<file path="config.mk">
export PLATFORM = asap7
export DESIGN_NAME = bubble_sort_engine
export DESIGN_NICKNAME = d
export VERILOG_FILES = /design/src/rtl/bubble_sort_engine.sv
export SDC_FILE = /design/constraint.sdc
export NUM_CORES = 1
export LEC_CHECK = 0
export BUFFER_PORTS_ARGS = -buffer_cell BUFx2_ASAP7_75t_R
export CORE_AREA = 1.2 1.2 12.7 12.9
export CORNER = WC
export CTS_BUF_LIST = BUFx8_ASAP7_75t_R
export CTS_CLUSTER_DIAMETER = 10
export DETAILED_ROUTE_END_ITERATION = 10
export DIE_AREA = 0 0 13.9 14.1
export PLACE_DENSITY = 0.79
export SYNTH_ARGS = -nofsm -noshare
export SYNTH_HDL_FRONTEND = slang
export SYNTH_SLANG_ARGS = --single-unit
</file>
<file path="constraint.sdc">
# times in ps, capacitances in fF
create_clock -name s_clk -period 830 [get_ports s_clk]
set_input_delay 83 -clock s_clk [delete_from_list [all_inputs] [get_ports s_clk]]
set_output_delay 83 -clock s_clk [all_outputs]
set_load 10 [all_outputs]
</file>
<file path="src/rtl/bubble_sort_engine.sv">
// In-place bubble sorter for an external sync-read RAM.
// Registered RAM-side outputs show the value that belongs to the current state:
// they are loaded from the next state on the edge that enters that state.
// Passes exit early as soon as one pass makes no swap.
module bubble_sort_engine #(
  parameter int DATA_W = 8,
  parameter int ADDR_W = 5,
  parameter int SWAP_W = 16
) (
  input  logic              s_clk,
  input  logic              s_rst,
  input  logic              s_start,
  input  logic [ADDR_W:0]   s_n,
  input  logic              s_desc,
  output logic [ADDR_W-1:0] s_raddr,
  input  logic [DATA_W-1:0] s_rdata,
  output logic              s_we,
  output logic [ADDR_W-1:0] s_waddr,
  output logic [DATA_W-1:0] s_wdata,
  output logic              s_busy,
  output logic              s_done,
  output logic [SWAP_W-1:0] s_swaps,
  output logic [ADDR_W:0]   s_passes
);

  localparam int CW = ADDR_W + 1;
  localparam logic [ADDR_W:0] DEPTH = CW'(2 ** ADDR_W);
  localparam logic [ADDR_W:0] ONE   = CW'(1);
  localparam logic [ADDR_W:0] TWO   = CW'(2);

  typedef enum logic [3:0] {
    IDLE, RD0, RD1, CAP, CMP, WR0, WR1, NEXT, DONE
  } state_t;

  state_t            state_q, state_d;
  logic [ADDR_W:0]   n_q, n_d;
  logic              desc_q, desc_d;
  logic [ADDR_W:0]   i_q, i_d;
  logic [ADDR_W:0]   pass_q, pass_d;
  logic              swapped_q, swapped_d;
  logic [DATA_W-1:0] t1, t2;
  logic              clr_stats, inc_swaps, inc_passes;

  logic [ADDR_W:0]   n_clamp;
  logic              do_swap, more_pairs, last_pass;

  // Counts above the RAM depth sort the whole RAM.
  assign n_clamp    = (s_n > DEPTH) ? DEPTH : s_n;
  // Strict compare keeps equal elements in place, so the sort is stable.
  assign do_swap    = desc_q ? (t1 < t2) : (t1 > t2);
  // Extra top bit keeps n-1-pass from wrapping for every n >= 2.
  assign more_pairs = (i_q + ONE) < (n_q - ONE - pass_q);
  assign last_pass  = (pass_q + ONE) == (n_q - ONE);
  assign s_busy     = (state_q != IDLE);

  // Next-state and control decode for the sort sequencer.
  always_comb begin
    // NOTE: every output of this block gets a default first so no latch is inferred.
    state_d    = state_q;
    n_d        = n_q;
    desc_d     = desc_q;
    i_d        = i_q;
    pass_d     = pass_q;
    swapped_d  = swapped_q;
    clr_stats  = 1'b0;
    inc_swaps  = 1'b0;
    inc_passes = 1'b0;
    unique case (state_q)
      IDLE: if (s_start) begin
        n_d       = n_clamp;
        desc_d    = s_desc;
        i_d       = '0;
        pass_d    = '0;
        swapped_d = 1'b0;
        clr_stats = 1'b1;
        state_d   = (n_clamp < TWO) ? DONE : RD0;
      end
      RD0: state_d = RD1;
      RD1: state_d = CAP;
      CAP: state_d = CMP;
      CMP: state_d = do_swap ? WR0 : NEXT;
      WR0: state_d = WR1;
      WR1: begin
        swapped_d = 1'b1;
        inc_swaps = 1'b1;
        state_d   = NEXT;
      end
      NEXT: begin
        if (more_pairs) begin
          i_d     = i_q + ONE;
          state_d = RD0;
        end else begin
          inc_passes = 1'b1;
          if (!swapped_q || last_pass) begin
            state_d = DONE;
          end else begin
            pass_d    = pass_q + ONE;
            i_d       = '0;
            swapped_d = 1'b0;
            state_d   = RD0;
          end
        end
      end
      DONE:    state_d = IDLE;
      default: state_d = IDLE;
    endcase
  end

  // State, datapath and registered RAM-port/status outputs.
  always_ff @(posedge s_clk) begin
    // NOTE: reset is synchronous: it only takes effect on a rising clock edge.
    if (s_rst) begin
      state_q   <= IDLE;
      n_q       <= '0;
      desc_q    <= 1'b0;
      i_q       <= '0;
      pass_q    <= '0;
      swapped_q <= 1'b0;
      t1        <= '0;
      t2        <= '0;
      s_raddr   <= '0;
      s_we      <= 1'b0;
      s_waddr   <= '0;
      s_wdata   <= '0;
      s_done    <= 1'b0;
      s_swaps   <= '0;
      s_passes  <= '0;
    end else begin
      state_q   <= state_d;
      n_q       <= n_d;
      desc_q    <= desc_d;
      i_q       <= i_d;
      pass_q    <= pass_d;
      swapped_q <= swapped_d;

      if (state_q == RD1) t1 <= s_rdata;
      if (state_q == CAP) t2 <= s_rdata;

      // Address is presented during RD0/RD1 so data arrives in RD1/CAP.
      if (state_d == RD0) s_raddr <= i_d[ADDR_W-1:0];
      if (state_d == RD1) s_raddr <= i_d[ADDR_W-1:0] + ADDR_W'(1);

      s_we <= (state_d == WR0) || (state_d == WR1);
      if (state_d == WR0) begin
        s_waddr <= i_q[ADDR_W-1:0];
        s_wdata <= t2;
      end
      if (state_d == WR1) begin
        s_waddr <= i_q[ADDR_W-1:0] + ADDR_W'(1);
        s_wdata <= t1;
      end

      s_done <= (state_q == DONE);

      if (clr_stats) begin
        s_swaps  <= '0;
        s_passes <= '0;
      end else begin
        if (inc_swaps && (s_swaps != '1)) s_swaps <= s_swaps + SWAP_W'(1);
        if (inc_passes) s_passes <= s_passes + ONE;
      end
    end
  end

endmodule

</file>
Word level (Yosys, flattened, before mapping)
Index checks and enable logic that the tools add are counted.
{"block": "word_totals", "reg_bits": 82, "input_bits": 18, "output_inout_bits": 43, "wordCells": 93}
{"block": "classes", "add_sub_neg": 8, "magnitude_cmp": 5, "eq_ne": 18, "muxes": 31, "n_reduce_logical": 15}
{"cell": "two-way mux 6 bit", "count": 7}
{"cell": "case mux 4 bit (8 select lines)", "count": 1}
{"cell": "== test 4 x 3 -> 1 bit (second input constant)", "count": 6}
{"cell": "case mux 6 bit (2 select lines)", "count": 2}
{"cell": "two-way mux 5 bit", "count": 4}
{"cell": "adder 6 x 1 -> 6 bit (second input constant)", "count": 3}
{"cell": "adder 16 x 1 -> 16 bit (second input constant)", "count": 1}
{"cell": "two-way mux 4 bit", "count": 4}
{"cell": "two-way mux 8 bit", "count": 2}
{"cell": "inequality test 16 bit (second input constant)", "count": 1}
{"cell": "== test 4 x 2 -> 1 bit (second input constant)", "count": 3}
{"cell": "adder 5 x 1 -> 5 bit (second input constant)", "count": 2}
{"cell": "two-way mux 1 bit", "count": 9}
{"cell": "== test 4 x 1 -> 1 bit (second input constant)", "count": 2}
{"cell": "> comparator 8 bit", "count": 1}
{"cell": "less-than comparator 8 bit", "count": 1}
{"cell": "AND reduction 4 bit", "count": 2}
{"cell": "== test 6 bit", "count": 1}
{"cell": "> comparator 6 bit (second input constant)", "count": 1}
{"cell": "less-than comparator 6 x 2 -> 1 bit (second input constant)", "count": 1}
{"cell": "less-than comparator 6 bit", "count": 1}
{"cell": "inequality test 2 bit (second input constant)", "count": 3}
{"cell": "nonzero test 2 bit", "count": 3}
{"cell": "subtractor 6 x 1 -> 6 bit (second input constant)", "count": 1}
{"cell": "14 further kinds", "count": 15}

Longest topological paths before layout
Gate-level depths: netlist of run 1.
{"block": "logic_depth", "ltp_word": 9, "ltp_mapped": 19}

Worst setup path after synthesis of run 1
No wires, ideal clock.
{"block": "synth_timing", "path_type": "register to register", "start": "reg n_q[1]", "end": "reg s_raddr[4]", "setup_ps": 26.9, "arrival_time_ps": 878.5, "required_ps": 803.1, "slack_ps": -75.3, "path_stages_with_launch": 18, "path_buffers": 2, "synth_period_minus_slack_ps": 905.3, "path_cell_list": "DFFHQNx1 -> XNOR2x2 -> FAx1 -> INVx1 -> FAx1 -> INVx1 -> FAx1 -> NOR2x1 -> OR4x1 -> AO21x1 -> AO31x2 -> BUFx6f -> AOI211x1 -> NOR3x2 -> OR4x1 -> XOR2x2 -> OA211x2 -> BUFx6f"}
{"block": "synth_via", "elab_chain_len": 8, "elab_cells_between_ends": 17}
{"element": "start, declared", "line": "36", "rtl": "logic [ADDR_W:0] n_q, n_d;"}
{"element": "start signal, assigned", "line": "130", "rtl": "n_q <= n_d;"}
{"element": "subtractor 6 x 1 -> 6 bit (*)", "line": "52, 53"}
{"element": "parallel branches: the longest is 7 deep, another holds subtractor 6 bit"}
{"element": "end signal, assigned", "line": "140", "rtl": "if (state_d == RD0) s_raddr <= i_d[ADDR_W-1:0];"}
{"element": "end signal, assigned", "line": "141", "rtl": "if (state_d == RD1) s_raddr <= i_d[ADDR_W-1:0] + ADDR_W'(1);"}
{"element": "end, declared", "line": "15", "rtl": "output logic [ADDR_W-1:0] s_raddr,"}
Mark *: on every way between the ends. The select of a mux whose other input is x is not followed.
A chain may end at the register's enable or synchronous reset.

Final worst setup path of run 1
{"block": "layout_timing", "start": "reg n_q[0]", "end": "reg s_raddr[4]"}
Same word-level chain as after synthesis.

==> results of run 1 <==
repair_timing:
item | 4_1_cts | 5_1_grt
setup buffers | 2 | 0
resized for setup | 1 | 6
hold buffers | 0 | 0
pin swaps | 3 | 2
endpoints found under the setup margin | 12 | 13
cloned | 1 | 2
worst max-delay path, stage by stage (launching register included):
cell and delay, ps:
DFFHQNx1 95, XNOR2x2 67, FAx1 31, INVx1 28, FAx1 40, INVx1 34, FAx1 58, BUFx3 42
NOR2x1 15, OR4x1 65, AO21x1 44, AO31x2 46, AO21x2 44, OA22x2 44, OR4x1 66, XOR2x2 52
OA211x2 37
flip-flops by register name (all words and copies together) (netlist names):
name       count
s_swaps       16
s_wdata        8
t1             8
t2             8
i_q            6
n_q            6
pass_q         6
s_passes       6
s_raddr        5
s_waddr        5
state_q        4
desc_q         1
s_done         1
s_we           1
swapped_q      1
cell type report:
cell class,count,area [sq um]
Fill cell,667,51.6
Tap cell,84,2.45
Clock inverter,7,0.554
Clock buffer,9,1.57
Inverter,78,3.46
Timing Repair Buffer,89,6.69
Multi-Input combinational cell,355,39.6
Sequential cell,82,23.9
kinds of logic (layout without fill, tap and decap cells):
| group | Yosys count | count (layout) |
|---|---|---|
| adder cells (fa/ha/maj) | 3 | 3 |
| buffers and inverters | 135 | 183 |
| XOR/XNOR | 36 | 36 |
| AO/OA/AOI/OAI | 122 | 123 |
| flip-flops | 82 | 82 |
| AND/OR/NAND/NOR | 192 | 193 |
final timing paths:
path / slack [ps] / cells past startpoint / end / start
worst min-delay path: 37 / 2 / n_q[4] / s_n[4]
worst min register to register: 87 / 1 / s_wdata[7] / s_wdata[7]
worst max register to register: 2 / 16 / s_raddr[4] / n_q[0]
worst max-delay path: 2 / 16 / s_raddr[4] / n_q[0]
per-stage QoR:
| stage | power [mW] | cells | hold slack (ps) | area (sq um) | worst slack (ps) |
|---|---|---|---|---|---|
| 6_report | 0.230 | 704 | 37.0 | 78.2 | 1.92 |
| 5_1_grt | 0.237 | 704 | 33.9 | 78.2 | -18.7 |
| 4_1_cts | 0.229 | 702 | 36.2 | 77.8 | 4.60 |
| 3_5_place_dp | 0.164 | 683 | 85.5 | 75.3 | -11.6 |
| 3_3_place_gp | 0.164 | 683 | 86.3 | 75.3 | -2.88 |
| 2_1_floorplan | 0.161 | 570 | 82.5 | 71.2 | -73.9 |
placed cells by master, fill, tap and decap left out, types with 23 or more instances in the layout:
master / count
OR3x1: 28
BUFx2: 83
DFFHQNx1: 82
OA211x2: 38
NAND2x1: 52
NOR2x1: 26
AND2x2: 24
AO21x1: 23
INVx1: 78
XNOR2x2: 23
power groups by stage:
stage	Combinational (mW)	Sequential (mW)	Clock (mW)
after floorplan	0.0543	0.106	0
after global placement	0.0559	0.108	0
after detailed placement	0.0567	0.108	0
after CTS	0.0573	0.104	0.0670
after global routing	0.0616	0.105	0.0703
final	0.0590	0.104	0.0666
per-layer routing:
layer	up-vias	track usage, %
M4	47	2.52
M7	-	0
M3	253	17.0
M5	0	2.88
M6	0	0
M2	2679	18.3
M1	1960	-
==> reports/results.txt, run 1 <==
Final max-slew violation count: 0
Crit path DAT: 887 ps
Clk buf depth: 2
Routed Antenna Nets: 0
Endpoint class of the critical path: flop
Vias per inst: 7.02
Vias after detailed routing: 4939
Synth Flop Type: DFFHQNx1
Post-synthesis adder-cell area fraction: 0.865%
Critical path start-end classification: reg -> reg
Clock share of power: 28.9%
Grt ovf: 0
Combinational power share: 25.6%
Ant diodes: 0
NumNets Final: 636
Syn Area/Cell: 0.124 sq um
Routed M2 length: 513 microns
Yosys reg bits: 82
Largest net degree at the start of global routing: 27
Final worst path period share: 99.8%
Worst-path clk slew: 26 ps
Post-DR wirelength/cell: 1.88 microns
Critical path required time: 889 ps
Post-synthesis xor/xnor area fraction: 8.22%
Post-synthesis sequential area ratio: 33.8%
Syn_nets: 591
FMAX: 1210 MHz
Area grow syn2layout: 10.5%
Slew margin rel.: 28.2%
DRT Pass-1 Iters: 4
Die area: 196 sq um
YS warnings: 1
Commonest cells in the synthesized netlist: DFFHQNx1, INVx1, NAND2x1, BUFx2, OA211x2
Die X: 13.9 microns
RSZ-0062 raised after global routing: true
Number of DRC markers in iteration 0: 84
Compound-Gate Fraction of Synth Area: 21.1%
Vias in the first global route: 4583
Starting Density: 54.5%
Row count: 42
Setup TNS Final: 0 ps
Synth async-reset ratio: 0%
Highest Signal Layer: M5
Clock latency on the worst-skew pair: 79 ps
Synth Cell Area: 70.8 sq um
Synth Instances: 570
Top cells by area, synth: DFFHQNx1, NAND2x1, OA211x2
I/O Pins: 61
Synth area leader: DFFHQNx1
Area of the core: 130 sq um
Final setup fails: 0
Hold Vio Cnt, Final: 0
Layout Utilization: 60.2%
Htree depth: 3
Post-synthesis cell type count: 40
Wire length on M4: 102 microns
Die height: 14.1 microns
First-pass GRT wire length: 2130 microns
Status: finished, final reports clean
Largest family of logic cells by synthesized area: simple AND/OR/NAND/NOR gates
Crit path launch type: flop
Skew final: 5.08 ps
P_sw: 71.4 uW
CTS Root Cell: BUFx8
Peak VDD IR: 0.00109 V
Pwr/cell area: 2940 mW/mm^2
RePlAce Congestion: 0.538
Worst Max-Slew Pin Slew: 230 ps
Net Sw Frac: 31.1%
Layout cell share with drive strength beyond 1: 39.2%
Lkg Pwr: 1060 nW
DPL Wire Length: 993 microns
Total routed wirelength: 1320 microns
Minimum clock period: 828 ps
Total track usage: 8.37%
CP max FO: 5
Simple-gate share of the synthesized area: 24.9%
Power share of the sequential group: 45.4%
Clk sinks: 82
Residual DRC: 0
Share of the synthesized area in the top cell type: 33.8%
Most frequent cell after synthesis: DFFHQNx1
Hold Crit Class: in -> reg
CTS buffer count: 9
Pint: 158 uW
Max-cap violations: 0
# port buffers: 60
CTS tree: done
M3 Routed Length: 662 microns
Power figures use the tool's default switching activity.
==> inputs of run 2 (changes only) <==
--- a/config.mk
+++ b/config.mk
@@ -6,13 +6,13 @@
 export NUM_CORES = 1
 export LEC_CHECK = 0
 export BUFFER_PORTS_ARGS = -buffer_cell BUFx2_ASAP7_75t_R
-export CORE_AREA = 1.2 1.2 12.7 12.9
+export CORE_AREA = 1.2 1.2 12 12.2
 export CORNER = WC
 export CTS_BUF_LIST = BUFx8_ASAP7_75t_R
 export CTS_CLUSTER_DIAMETER = 10
 export DETAILED_ROUTE_END_ITERATION = 10
-export DIE_AREA = 0 0 13.9 14.1
-export PLACE_DENSITY = 0.79
+export DIE_AREA = 0 0 13.2 13.4
+export PLACE_DENSITY = 0.84
 export SYNTH_ARGS = -nofsm -noshare
 export SYNTH_HDL_FRONTEND = slang
 export SYNTH_SLANG_ARGS = --single-unit
==> constraint.sdc (replaced) <==
# times in ps, capacitances in fF
create_clock -name s_clk -period 1070 [get_ports s_clk]
set_input_delay 107 -clock s_clk [delete_from_list [all_inputs] [get_ports s_clk]]
set_output_delay 107 -clock s_clk [all_outputs]
set_load 10 [all_outputs]
==> reports/results.txt, run 2 (synthesis results as in run 1) <==
Worst Min Path Start: s_n[2] (was s_n[4])
Ant diodes: 0 (unchanged)
Area grow syn2layout: 6.88% (was 10.5%)
NumNets Final: 607 (was 636)
Most frequent cells in the layout: DFFHQNx1, INVx1, BUFx2 (was BUFx2, DFFHQNx1, INVx1)
Post-DR wirelength/cell: 1.85 microns (was 1.88 microns)
Grt ovf: 0 (unchanged)
Endpoint class of the critical path: flop (unchanged)
FF/Latch Area: 23.9 sq um (unchanged)
Post CTS Setup Buffer Count: 0 (was 2)
Area post-placement: 73.2 sq um (was 75.3 sq um)
Post-CTS sizing: 0 (was 1)
Setup TNS Final: 0 ps (unchanged)
Hold-critical path endpoint: n_q[2] (was n_q[4])
Clk buf depth: 2 (unchanged)
Final setup fails: 0 (unchanged)
Die area: 177 sq um (was 196 sq um)
Minimum clock period: 990 ps (was 828 ps)
Post-Place Cells: 655 (was 683)
RSZ-0062 raised after global routing: false (was true)
Worst Max-Slew Pin Slew: 241 ps (was 230 ps)
Most common cell after layout, fill and taps aside: DFFHQNx1 (was BUFx2)
Skew final: 4.96 ps (was 5.08 ps)
Slew margin rel.: 24.6% (was 28.2%)
Hold Crit Class: in -> reg (unchanged)
Design area: 75.7 sq um (was 78.2 sq um)
Most flops, register: s_swaps (unchanged)
FMAX: 1010 MHz (was 1210 MHz)
Row count: 40 (was 42)
Critical path start-end classification: reg -> reg (unchanged)
Htree depth: 3 (unchanged)
Area of the core: 116 sq um (was 130 sq um)
Routed Antenna Nets: 0 (unchanged)
Fin cells: 671 (was 704)
Max-cap violations: 0 (unchanged)
Die height: 13.4 microns (was 14.1 microns)
Flop2flop setup slack: 80 ps (was 2 ps)
Layout cell share with drive strength beyond 1: 36.0% (was 39.2%)
Hold depth: 2 (unchanged)
Critical path required time: 1128 ps (was 889 ps)
Hold Vio Cnt, Final: 0 (unchanged)
First-pass GRT wire length: 2050 microns (was 2130 microns)
Clock latency on the worst-skew pair: 80 ps (was 79 ps)
# port buffers: 60 (unchanged)
Vias in the first global route: 4488 (was 4583)
Reg2reg end: s_waddr[1] (was s_raddr[4])
Final worst path period share: 92.5% (was 99.8%)
Pwr/cell area: 2340 mW/mm^2 (was 2940 mW/mm^2)
Total routed wirelength: 1240 microns (was 1320 microns)
Clk sinks: 82 (unchanged)
Lkg Pwr: 1000 nW (was 1060 nW)
Status: finished, final reports clean (unchanged)
Die X: 13.2 microns (was 13.9 microns)
Peak VDD IR: 0.00145 V (was 0.00109 V)
Crit path DAT: 1048 ps (was 887 ps)
CTS tree: done (unchanged)
Vias per inst: 6.98 (was 7.02)
Residual DRC: 0 (unchanged)
I/O Pins: 61 (unchanged)
Number of cells on the worst reg-to-reg path: 14 (was 16)
# hold bufs at CTS: 0 (unchanged)
Starting Density: 61.0% (was 54.5%)
Max reg flops: 16 (unchanged)
Total track usage: 8.87% (was 8.37%)
DRT Pass-1 Iters: 3 (was 4)
Area of the multi-input gates: 39.0 sq um (was 39.6 sq um)
Vias after detailed routing: 4681 (was 4939)
CP max FO: 12 (was 5)
Largest net degree at the start of global routing: 32 (was 27)
Final max-slew violation count: 0 (unchanged)
Crit path launch type: flop (unchanged)
CTS Root Cell: BUFx8 (unchanged)
Fill cells: 581 (was 667)
Worst-path clk slew: 26 ps (about the same)
RePlAce Congestion: 0.538 (about the same)
CTS buffer count: 9 (unchanged)
Number of DRC markers in iteration 0: 61 (was 84)
DPL Wire Length: 932 microns (was 993 microns)
Reg-to-Reg Start: n_q[0] (unchanged)
## run 2: cell count changes in the layout (fill, tap and decap cells not counted), moves of 2 or more
cell and delta:
BUFx2 -21, NAND2x1 +2, AND2x4 -2, BUFx3 -4, BUFx6f -2, NAND2x2 -2
## run 2: area by class of cell
class                           instances  share of cell area [%]
Multi-Input combinational cell        353                    51.6
Clock buffer                            9                    2.08
Tap cell                               80                    3.08
Timing Repair Buffer                   62                    5.97
Clock inverter                          7                    1.14
Inverter                               78                    4.57
Sequential cell                        82                    31.6
## run 2: worst max path at each step
| stage | startpoint | endpoint | slack, ps | cells after the start |
|---|---|---|---|---|
| floorplan | n_q[1] | s_raddr[4] | 165 | 17 |
| global placement | n_q[0] | s_waddr[2] | 111 | 14 |
| detailed placement | n_q[0] | s_waddr[1] | 90 | 14 |
| CTS | n_q[0] | s_waddr[1] | 86 | 14 |
| global route | n_q[0] | s_waddr[1] | 48 | 14 |
| finish | n_q[0] | s_waddr[1] | 80 | 14 |
## run 2: metal layers
metal	wire, microns	up-vias	global-route usage, %
M2	484	2517	19.2
M3	618	226	17.7
M1	-	1900	-
M7	0	-	0
M6	0	0	0
M4	104	38	3.58
M5	36	0	2.79
## run 2: critical path, cell delays in order, from the launching register on
cell and delay (ps):
DFFHQNx1 116, XNOR2x2 74, FAx1 35, INVx1 30, FAx1 60, INVx1 54
FAx1 107, NOR2x1 39, OR4x1 64, AO21x1 38, AO31x2 51, AO21x1 51
XNOR2x1 65, NAND2x1 107, OA211x2 73
## run 2: through the flow
step                power [mW]  setup slack, ps  util (%)  hold WS (ps)
global placement         0.125              111      63.1          87.9
finish                   0.177             80.1      65.2          59.9
CTS                      0.178             86.1      65.2          57.3
floorplan                0.124              165         -          82.5
global route             0.182             47.7      65.2          55.1
detailed placement       0.126             90.0      63.1          88.3
## run 2: where the power goes
part / leakage, nW / total (mW) / switching (mW) / internal [mW]
logic: 755 / 0.0425 / 0.0235 / 0.0182
registers: 210 / 0.0812 / 0.00377 / 0.0773
clock network: 40.2 / 0.0536 / 0.0283 / 0.0253
